**config.mk**
```make
export PLATFORM = ihp-sg13g2
export DESIGN_NAME = uart_in_responder
export DESIGN_NICKNAME = d
export VERILOG_FILES = /design/src/rtl/uart_in_responder.sv
export SDC_FILE = /design/constraint.sdc
export NUM_CORES = 1
export LEC_CHECK = 0
export ABC_AREA = 1
export ABC_CLOCK_PERIOD_IN_PS = 4200
export BUFFER_PORTS_ARGS = -buffer_cell sg13g2_buf_2
export CAP_MARGIN = 20
export CORE_MARGIN = 20
export CORE_UTILIZATION = 30
export DETAILED_ROUTE_END_ITERATION = 10
export PLACE_DENSITY = 0.58
export SLEW_MARGIN = 20
export SYNTH_ARGS = -nofsm -noshare
export SYNTH_HDL_FRONTEND = slang
export SYNTH_SLANG_ARGS = --single-unit
```
**constraint.sdc**
```tcl
create_clock -name clock -period 4.2 [get_ports clock]
set_input_delay 0.84 -clock clock [delete_from_list [all_inputs] [get_ports clock]]
set_output_delay 0.84 -clock clock [all_outputs]
set_load 0.01 [all_outputs]
```
**src/rtl/uart_in_responder.sv**
```systemverilog
// UART input responder: a host-filled character FIFO that answers core-side
// read queries one cycle later, returning EMPTY_CH whenever nothing is queued.
module uart_in_responder #(
  parameter int         DEPTH    = 16,
  parameter logic [7:0] EMPTY_CH = 8'hFF
) (
  input  logic                     clock,
  input  logic                     reset,
  input  logic                     push_valid,
  input  logic [7:0]               push_ch,
  output logic                     push_ready,
  input  logic                     flush,
  input  logic                     io_uart_in_valid,
  output logic                     io_uart_in_resp_valid,
  output logic [7:0]               io_uart_in_ch,
  output logic [$clog2(DEPTH):0]   count,
  output logic                     overflow,
  output logic [31:0]              query_cnt,
  output logic [31:0]              miss_cnt
);

  localparam int AW = $clog2(DEPTH);
  localparam int CW = AW + 1;
  localparam logic [CW-1:0] FULL_C   = CW'(DEPTH);
  localparam logic [CW-1:0] CNT_ONE  = CW'(1);
  localparam logic [AW-1:0] PTR_ONE  = AW'(1);

  logic [7:0]    mem_q [DEPTH];
  logic [AW-1:0] head_q, head_d;
  logic [AW-1:0] tail_q, tail_d;
  logic [CW-1:0] count_q, count_d;
  logic          overflow_q, overflow_d;
  logic          resp_valid_q, resp_valid_d;
  logic [7:0]    ch_q, ch_d;
  logic [31:0]   query_q, query_d;
  logic [31:0]   miss_q, miss_d;

  logic push_ready_s;
  logic fifo_empty_s;
  logic do_push_s;
  logic do_pop_s;

  // Ready looks only at the registered occupancy, so a full FIFO never
  // accepts a character even when a same-cycle pop would free a slot.
  assign push_ready_s = (count_q != FULL_C);
  assign fifo_empty_s = (count_q == {CW{1'b0}});
  assign do_push_s    = push_valid && push_ready_s && !flush;
  assign do_pop_s     = io_uart_in_valid && !fifo_empty_s && !flush;

  always_comb begin
    head_d       = head_q;
    tail_d       = tail_q;
    count_d      = count_q;
    overflow_d   = overflow_q;
    resp_valid_d = 1'b0;
    ch_d         = ch_q;
    query_d      = query_q;
    miss_d       = miss_q;

    if (io_uart_in_valid) begin
      resp_valid_d = 1'b1;
      query_d      = query_q + 32'd1;
      if (do_pop_s) begin
        ch_d = mem_q[head_q];
      end else begin
        ch_d   = EMPTY_CH;
        miss_d = miss_q + 32'd1;
      end
    end else begin
      ch_d = ch_q;
    end

    if (flush) begin
      head_d     = {AW{1'b0}};
      tail_d     = {AW{1'b0}};
      count_d    = {CW{1'b0}};
      overflow_d = 1'b0;
    end else begin
      if (do_push_s) begin
        tail_d = tail_q + PTR_ONE;
      end else begin
        tail_d = tail_q;
      end
      if (do_pop_s) begin
        head_d = head_q + PTR_ONE;
      end else begin
        head_d = head_q;
      end
      case ({do_push_s, do_pop_s})
        2'b10:   count_d = count_q + CNT_ONE;
        2'b01:   count_d = count_q - CNT_ONE;
        default: count_d = count_q;
      endcase
      if (push_valid && !push_ready_s) begin
        overflow_d = 1'b1;
      end else begin
        overflow_d = overflow_q;
      end
    end
  end

  always_ff @(posedge clock or posedge reset) begin
    if (reset) begin
      head_q       <= {AW{1'b0}};
      tail_q       <= {AW{1'b0}};
      count_q      <= {CW{1'b0}};
      overflow_q   <= 1'b0;
      resp_valid_q <= 1'b0;
      ch_q         <= 8'h00;
      query_q      <= 32'd0;
      miss_q       <= 32'd0;
    end else begin
      head_q       <= head_d;
      tail_q       <= tail_d;
      count_q      <= count_d;
      overflow_q   <= overflow_d;
      resp_valid_q <= resp_valid_d;
      ch_q         <= ch_d;
      query_q      <= query_d;
      miss_q       <= miss_d;
    end
  end

  // Storage is deliberately left without reset; occupancy guards every read.
  always_ff @(posedge clock) begin
    if (do_push_s) begin
      mem_q[tail_q] <= push_ch;
    end
  end

  assign push_ready            = push_ready_s;
  assign io_uart_in_resp_valid = resp_valid_q;
  assign io_uart_in_ch         = ch_q;
  assign count                 = count_q;
  assign overflow              = overflow_q;
  assign query_cnt             = query_q;
  assign miss_cnt              = miss_q;

endmodule

```
==> run summary, run 1 <==
Peak Freq: 473 MHz
Antenna diodes: 0
WS Path Type: flip-flop to flip-flop
Commonest non-fill, non-tap cell in the layout: dfrbpq_1
Power Density: 267 nW/µm²
Post-Synthesis Cells: 1,058
Starting Density: 30.9%
Clock slew at reported path FFs: 30 ps
Clk root buf: buf_8
Data required time of the critical path: 4380 ps
Die W: 284 µm
Max-fanout violation count: 0
DRT antenna net count: 0
TritonRoute pass-1 iters: 4
Number of remaining DRC errors: 0
Post-synthesis sequential area ratio: 58.8%
Final instance area: 21,400 µm²
Worst-skew pair later-pin latency: 300 ps
Critical path launch point type: flip-flop
Area Growth Syn to Fin: 19.2%
Worst-path fanout max: 5
Largest net degree at the start of global routing: 9
Vias: 7,641
Core area: 58,100 µm²
Dominant cells by area after synthesis: dfrbpq_1, nand2_1, o21ai_1
Total Wirelength: 35,700 µm
Vias in the first global route: 8,038
Placed cell area: 20,000 µm²
Most frequent cells in the layout: dfrbpq_1, nand2_1, o21ai_1, tiehi, nand3_1
Final hold vios: 0
Hold Buf Count CTS: 0
Final nets: 1,367
Ports: 93
Rel. slew slack: 80.5%
GR Util All Layers: 5.73%
VDD IR max: 0.00532 V
Clock skew: 7.40 ps
Main synth FF type: dfrbpq_1
Total CTS buffers: 32
Hold WS: 283 ps
H-tree lvl count: 2
Worst Max-Slew Pin Slew: 488 ps
Final max-slew violation count: 0
DP HPWL: 27,700 µm
GRT overflow: 0
CTS tree: done
Share of post-route cells with drive strength above 1: 11.3%
Die H: 284 µm
CTS resizes: 0
Fill cells: 3,707
Syn. warnings: 1
Status: finished clean
Netlist cell types: 30
Die area: 80,900 µm²
Yosys top cell by area: dfrbpq_1
Leakage: 2390 nW
#FFs+latches synth: 215
Final TNS setup: 0 ps
RSZ-0062 raised after global routing: no
Sink Count: 215
Vias/cell: 5.64
Synthesized area per cell: 16.9 µm²
Final Setup Violations: 0
CP endpoint kind: flip-flop
Routed len/inst: 26.4 µm
Initial antenna violation count: 0
First-pass GRT wire length: 55,000 µm
HP Class: flip-flop to flip-flop
Num rows: 63
Port-buffer cells: 92
Clock tree buffer depth: 3
GPL Wtd Cong: 0.531
Period Utilization, post-route: 50.4%
Share of the synthesized area in the top cell type: 58.8%
Tapcells: 0
Worst path arrival time: 2300 ps
Synthesized area: 17,900 µm²
Max Cap Viol: 0
R2R cell count: 13
Worst Hold Depth: 1
Initial DRC count: 256
Tmin final: 2120 ps
Setup Buffers After CTS: 0
-- critical path, cell delays in order (launching register included) --
cell      delay (ps)
dfrbpq_1         240
nand2_2           70
nor2_2            90
nand2_2           80
nor2_2            60
nand3_1          190
nor3_2           170
nand4_1          190
nor3_2           150
nand4_1          320
nor3_2           230
nand3_1          120
nand2_1           50
nand2_1           40
-- report_power, final --
part           switching [W]  internal (W)
combinational       0.000495      0.000334
clock               0.000587       0.00105
sequential          0.000126       0.00311
-- synth_stat cells, types with 19 or more instances --
| library cell | number |
|---|---|
| nor2b_1 | 19 |
| nor2_1 | 34 |
| a22oi_1 | 30 |
| o21ai_1 | 133 |
| dfrbpq_1 | 215 |
| nand3_1 | 100 |
| buf_1 | 49 |
| inv_1 | 65 |
| nand2b_1 | 72 |
| nand2_1 | 194 |
| a21oi_1 | 35 |
| xnor2_1 | 42 |
-- through the flow --
step	instances	total power (W)	setup WS [ps]	utilization [%]
2_1_floorplan	1185	0.00377	1650	-
3_3_place_gp	1320	0.00409	1880	34.4
3_5_place_dp	1320	0.00410	1860	34.4
4_1_cts	1354	0.00575	2100	36.8
5_1_grt	1354	0.00593	1810	36.8
6_report	1354	0.00571	2080	36.8
-- final timing paths --
check                               from       endpoint  slack [ps]
setup / recovery             miss_cnt[0]   miss_cnt[31]        2080
hold / removal             query_cnt[31]  query_cnt[31]         280
setup reg to reg             miss_cnt[0]   miss_cnt[31]        2080
hold reg to reg            query_cnt[31]  query_cnt[31]         280
max in group asynchronous          reset      tail_q[0]        2470
min in group asynchronous          reset  query_cnt[13]         860
-- cell families (layout without fill, tap and decap cells) --
family,Yosys count,count (layout),synth area share [%]
xor+xnor,56,56,4.53
other cells,1,128,0.0405
flops,215,215,58.8
buf+inv,121,290,4.38
simple gates,467,467,22.0
compound gates,198,198,10.3
-- state kept, by name, summed over array words and instances, names as in the netlist, 4 cells and up --
signal / count
head_q: 4
query_cnt: 32
mem_q: 128
io_uart_in_ch: 8
count: 5
tail_q: 4
miss_cnt: 32
-- per-layer routing --
layer	share of wire [%]	track usage (%)	vias to the layer above	routed length [µm]
Metal1	-	-	4126	-
Metal2	49	12.5	3453	17400
Metal4	1.0	0.0746	0	368
Metal5	0	0	-	0
Metal3	50	10.5	62	18000
-- layout make-up --
class	count	area, µm²	share of cell area, %
clock buffer	33	1390	6.50
clock inverter	1	5.44	0.0255
inverter	69	386	1.81
multi-input combinational	721	6600	30.9
sequential	215	10500	49.3
tie	128	929	4.35
timing repair buffer	187	1520	7.13
Note: power is estimated with default switching activity, not from simulation.
==> run 2, diff against run 1 <==
--- a/config.mk
+++ b/config.mk
@@ -6,13 +6,13 @@
 export NUM_CORES = 1
 export LEC_CHECK = 0
 export ABC_AREA = 1
-export ABC_CLOCK_PERIOD_IN_PS = 4200
+export ABC_CLOCK_PERIOD_IN_PS = 1880
 export BUFFER_PORTS_ARGS = -buffer_cell sg13g2_buf_2
 export CAP_MARGIN = 20
 export CORE_MARGIN = 20
 export CORE_UTILIZATION = 30
 export DETAILED_ROUTE_END_ITERATION = 10
-export PLACE_DENSITY = 0.58
+export PLACE_DENSITY = 0.59
 export SLEW_MARGIN = 20
 export SYNTH_ARGS = -nofsm -noshare
 export SYNTH_HDL_FRONTEND = slang
==> constraint.sdc (replaced) <==
create_clock -name clock -period 1.88 [get_ports clock]
set_input_delay 0.376 -clock clock [delete_from_list [all_inputs] [get_ports clock]]
set_output_delay 0.376 -clock clock [all_outputs]
set_load 0.01 [all_outputs]
==> run summary, run 2 (synthesized netlist as in run 1, its figures left out) <==
DP HPWL: 27,800 µm
RR Startpoint: miss_cnt[2]
CP startpoint: miss_cnt[2]
Most frequent cells in the layout: dfrbpq_1, nand2_1, o21ai_1, tiehi, buf_1
Largest Register: mem_q
Metal4 Use GR: 0%
R2r endpoint: miss_cnt[29]
Data required time of the critical path: 2060 ps
Routed len/inst: 25.9 µm
Die H: 284 µm
Clock skew: 8.66 ps
DP Worst Slack: 61.0 ps
Ports: 93
Max-fanout violation count: 0
RSZ-0062 raised after global routing: yes
Critical path launch point type: flip-flop
Tmin final: 1820 ps
First-pass GRT wire length: 55,000 µm
DRT antenna net count: 0
Die area: 80,900 µm²
End of the critical path: miss_cnt[29]
Vias in the first global route: 8,170
Worst-path fanout max: 5
Fill cells: 3,719
Total CTS buffers: 32
Rel. slew slack: 88.2%
Initial antenna violation count: 0
Tapcells: 0
Cell Count, Final, Fillers Out: 1,402
Clk root buf: buf_8
Clock slew at reported path FFs: 30 ps
Commonest non-fill, non-tap cell in the layout: dfrbpq_1
Number of remaining DRC errors: 0
Core area: 58,100 µm²
GRT overflow: 0
Total Wirelength: 36,300 µm
Vias: 7,873
Final nets: 1,415
Vias/cell: 5.62
Power Density: 588 nW/µm²
Setup WS post-layout: 64.2 ps
Util after Layout: 37.6%
TritonRoute pass-1 iters: 4
Die W: 284 µm
GPL Wtd Cong: 0.523
Period Utilization, post-route: 96.6%
Initial DRC count: 271
GRT Metal2 Usage: 12.8%
Leakage: 2360 nW
CTS tree: done
WS Path Type: flip-flop to flip-flop
Share of post-route cells with drive strength above 1: 13.1%
Max Cap Viol: 0
Hold Buf Count CTS: 0
Worst path arrival time: 2000 ps
Final Setup Violations: 0
Num rows: 63
Clock tree buffer depth: 3
H-tree lvl count: 2
Final hold vios: 0
Largest net degree at the start of global routing: 9
Largest register FFs: 128
Worst-skew pair later-pin latency: 310 ps
Status: finished clean
Port-buffer cells: 92
Antenna diodes: 0
Worst R2R Setup Slack: 60 ps
Area Growth Syn to Fin: 21.7%
Starting Density: 30.9%
Placed cells: 1,342
VDD IR max: 0.0108 V
R2R cell count: 14
Sink Count: 215
Worst Max-Slew Pin Slew: 297 ps
GR Util All Layers: 5.73%
Peak Freq: 551 MHz
Final max-slew violation count: 0
HP Class: input pin to flip-flop
Hold WS: 251 ps
Final TNS setup: 0 ps
Gr busiest metal: Metal2
GR Layer Usage Metal3: 10.4%
CP endpoint kind: flip-flop
## run 2: power by group
part | total [W] | internal [W] | switching [W]
Sequential | 0.00723 | 0.00697 | 0.000265
Combinational | 0.00195 | 0.000804 | 0.00114
Clock | 0.00366 | 0.00235 | 0.00131
Total | 0.0128 | 0.0101 | 0.00272
## run 2: worst min-delay path by stage
stage,cells after the start,slack [ps],start,end
after floorplan,2,270,mem_q[0][0],mem_q[0][0]
after CTS,2,230,flush,overflow
final,1,250,io_uart_in_valid,io_uart_in_resp_valid
after detailed placement,2,280,mem_q[8][3],mem_q[8][3]
after global placement,2,280,mem_q[8][4],mem_q[8][4]
after global routing,2,230,flush,overflow
## run 2: per-layer routing
layer / vias up / wire [µm]
Metal1: 4227 / -
Metal2: 3576 / 17900
Metal3: 70 / 18000
Metal4: 0 / 453
Metal5: - / 0
## run 2: timing repair
action,CTS,global route
setup endpoints to repair,0,16
setup buffers,0,26
gates resized for setup,0,14
## run 2: through the flow
| stage | total power [W] | area, µm² |
|---|---|---|
| 5_1_grt | 0.0134 | 21800 |
| 6_report | 0.0128 | 21800 |
| 3_3_place_gp | 0.00919 | 20200 |
| 4_1_cts | 0.0129 | 21600 |
| 2_1_floorplan | 0.00842 | 18800 |
| 3_5_place_dp | 0.00922 | 20200 |
## run 2: cell type report
type                            count  area [µm²]  area share, %
Sequential cell                   215       10500           48.3
Multi-Input combinational cell    721        6630           30.4
Timing Repair Buffer              235        1940           8.88
Clock buffer                       33        1390           6.36
Tie cell                          128         929           4.26
Inverter                           69         388           1.78
Clock inverter                      1        5.44         0.0249
## run 2: worst max-delay path, stage by stage (launching register included)
cell	delay, ps
dfrbpq_2	200
nand2_2	50
nor2_2	70
nand2_2	70
nor2_2	70
nand3_1	130
nor3_2	150
nand4_1	180
nor3_2	140
nand4_1	110
buf_2	120
nor3_2	160
buf_1	130
a21oi_2	60
nor2_1	50
==> run 3, diff against run 2 <==
--- a/config.mk
+++ b/config.mk
@@ -5,7 +5,7 @@
 export SDC_FILE = /design/constraint.sdc
 export NUM_CORES = 1
 export LEC_CHECK = 0
-export ABC_AREA = 1
+export ABC_AREA = 0
 export ABC_CLOCK_PERIOD_IN_PS = 1880
 export BUFFER_PORTS_ARGS = -buffer_cell sg13g2_buf_2
 export CAP_MARGIN = 20
==> constraint.sdc (replaced) <==
create_clock -name clock -period 1.88 [get_ports clock]
set_input_delay 0 -clock clock [delete_from_list [all_inputs] [get_ports clock]]
set_output_delay 0 -clock clock [all_outputs]
set_load 0.01 [all_outputs]
==> run summary, run 3 <==
Sequential share of power: 57.7%
P_sw: 0.00218 W
Final TNS setup: 0 ps
Largest register FFs: 128
Max-fanout violation count: 0
Gate power share: 12.0%
DP HPWL: 24,000 µm
Syn. warnings: 1
Worst R2R Setup Slack: 230 ps
Sink Count: 215
Rel. slew slack: 68.8%
Worst-path fanout max: 8
Clock skew: 6.40 ps
Dominant cells by area after synthesis: dfrbpq_1, mux2_1, mux4_1
Tmin final: 1650 ps
Setup WS post-layout: 235 ps
Ports: 93
Most common cell in the netlist: dfrbpq_1
Clock slew at reported path FFs: 30 ps
CP endpoint kind: flip-flop
RSZ-0062 raised after global routing: no
Max Cap Viol: 0
Die W: 287 µm
Critical path's slowest cell: or4_1
Wire length on Metal2: 16,100 µm
VDD IR max: 0.00599 V
CP top delay family: simple AND/OR/NAND/NOR gates
Antenna diodes: 0
Status: finished clean
Final max-slew violation count: 0
Final instance area: 21,500 µm²
DRT antenna net count: 0
R2r endpoint: miss_cnt[17]
Initial antenna violation count: 0
Routed len/inst: 31.1 µm
Clock power frac: 30.4%
Largest Register: mem_q
Hold WS: 24.2 ps
Post-Synthesis Cells: 769
Share of post-route cells with drive strength above 1: 13.6%
Internal power: 0.00987 W
Clock tree buffer depth: 3
Number of remaining DRC errors: 0
Die H: 287 µm
GRT overflow: 0
H-tree lvl count: 2
Tapcells: 0
Most frequent cells in the layout: dfrbpq_1, mux2_1, tiehi, buf_2, buf_1
Worst-skew pair later-pin latency: 300 ps
RR Startpoint: count[0]
Length of routed Metal4 wiring: 462 µm
CP cell instances: buf_1, or4_1, o21ai_1, and3_1, buf_1, nand4_1, xnor2_1
Final hold vios: 0
Clk root buf: buf_8
First-pass GRT wire length: 49,300 µm
Worst Max-Slew Pin Slew: 782 ps
Critical path launch point type: flip-flop
Buf/Inv on CP: 2
Power Density: 560 nW/µm²
DP Worst Slack: 232 ps
R2R cell count: 7
Fill cells: 3,672
Register area: 10,500 µm²
Synthesized area: 18,300 µm²
Synthesized area per cell: 23.7 µm²
Setup Buffers After CTS: 0
#FFs+latches synth: 215
Initial DRC count: 208
Leakage: 2500 nW
Main synth FF type: dfrbpq_1
CTS resizes: 0
Worst path arrival time: 1830 ps
Placed cell area: 20,000 µm²
Commonest cells post-synth: dfrbpq_1, mux2_1, xnor2_1
Vias: 6,211
Post-synthesis sequential area ratio: 57.7%
Core area: 59,600 µm²
Fraction of power spent switching nets: 18.1%
WS Path Type: flip-flop to flip-flop
Yosys top cell by area: dfrbpq_1
Footprint of the multi-input gates: 6880 µm²
Total Wirelength: 32,600 µm
Die area: 82,200 µm²
CTS tree: done
CP dominant cell by count: buf_1
Starting Density: 30.7%
Vias in the first global route: 6,776
Port-buffer cells: 92
Area Growth Syn to Fin: 17.9%
Data required time of the critical path: 2060 ps
Vias/cell: 5.92
Num rows: 64
TritonRoute pass-1 iters: 4
Worst path max stage delay: 280 ps
GPL Wtd Cong: 0.469
Routed wl Metal3: 16,100 µm
Period Utilization, post-route: 87.5%
Netlist cell types: 34
Commonest non-fill, non-tap cell in the layout: dfrbpq_1
Share of the synthesized area in the top cell type: 57.7%
Final nets: 1,062
Peak Freq: 608 MHz
Hold Buf Count CTS: 10
Total CTS buffers: 32
HP Class: input pin to async pin
Final Setup Violations: 0
GR Util All Layers: 5.17%
Largest net degree at the start of global routing: 9
run 3: changes by cell type in the layout (fill, tap and decap cells not counted), sizes merged, moves of 21 or more:
cell and delta:
nand2 -173, mux2 +169, buf -59, o21ai -128, nand2b -60, a22oi -21
nand3 -75, inv -43, mux4 +24
run 3: worst max path at each step:
stage | start | end | slack, ps | cells past startpoint
final | count[0] | miss_cnt[17] | 230 | 7
after global routing | count[0] | miss_cnt[21] | 120 | 7
after CTS | count[0] | miss_cnt[17] | 230 | 7
after detailed placement | count[0] | miss_cnt[17] | 230 | 7
after global placement | count[2] | mem_q[5][5] | 260 | 5
after floorplan | reset | count[0] | 170 | 1
run 3: kinds of logic after synthesis:
group	count (synthesis)	synth area share [%]
buf+inv	93	4.60
mux	193	21.8
simple gates	163	8.38
flops	215	57.7
compound gates	30	1.61
other cells	1	0.0397
xor+xnor	74	5.88
run 3: layout make-up:
cell class / count / share of cell area [%]
repair buffers: 186 / 7.69
inverters: 26 / 0.657
flip-flops and latches: 215 / 48.9
multi-input cells: 460 / 32.0
tie cells: 128 / 4.31
clock buffers: 33 / 6.45
clock inverters: 1 / 0.0253
run 3: power groups by stage:
stage	registers, W	clock network (W)	logic (W)
after CTS	0.00696	0.00371	0.00147
after detailed placement	0.00701	0	0.00145
after global placement	0.00700	0	0.00144
final	0.00695	0.00366	0.00144
after floorplan	0.00697	0	0.00105
after global routing	0.00700	0.00387	0.00158
run 3: stage by stage:
stage	cells	total power, W	util [%]
after floorplan	896	0.00802	-
after global placement	1005	0.00845	33.5
after detailed placement	1005	0.00846	33.5
after CTS	1049	0.0121	36.1
after global routing	1049	0.0124	36.1
final	1049	0.0121	36.1
run 3: layer usage:
layer	GRT usage (%)	vias up	part of all wire, %
Metal5	0	-	0
Metal1	-	3311	-
Metal3	9.18	47	49
Metal4	0	0	1.4
Metal2	11.7	2853	49
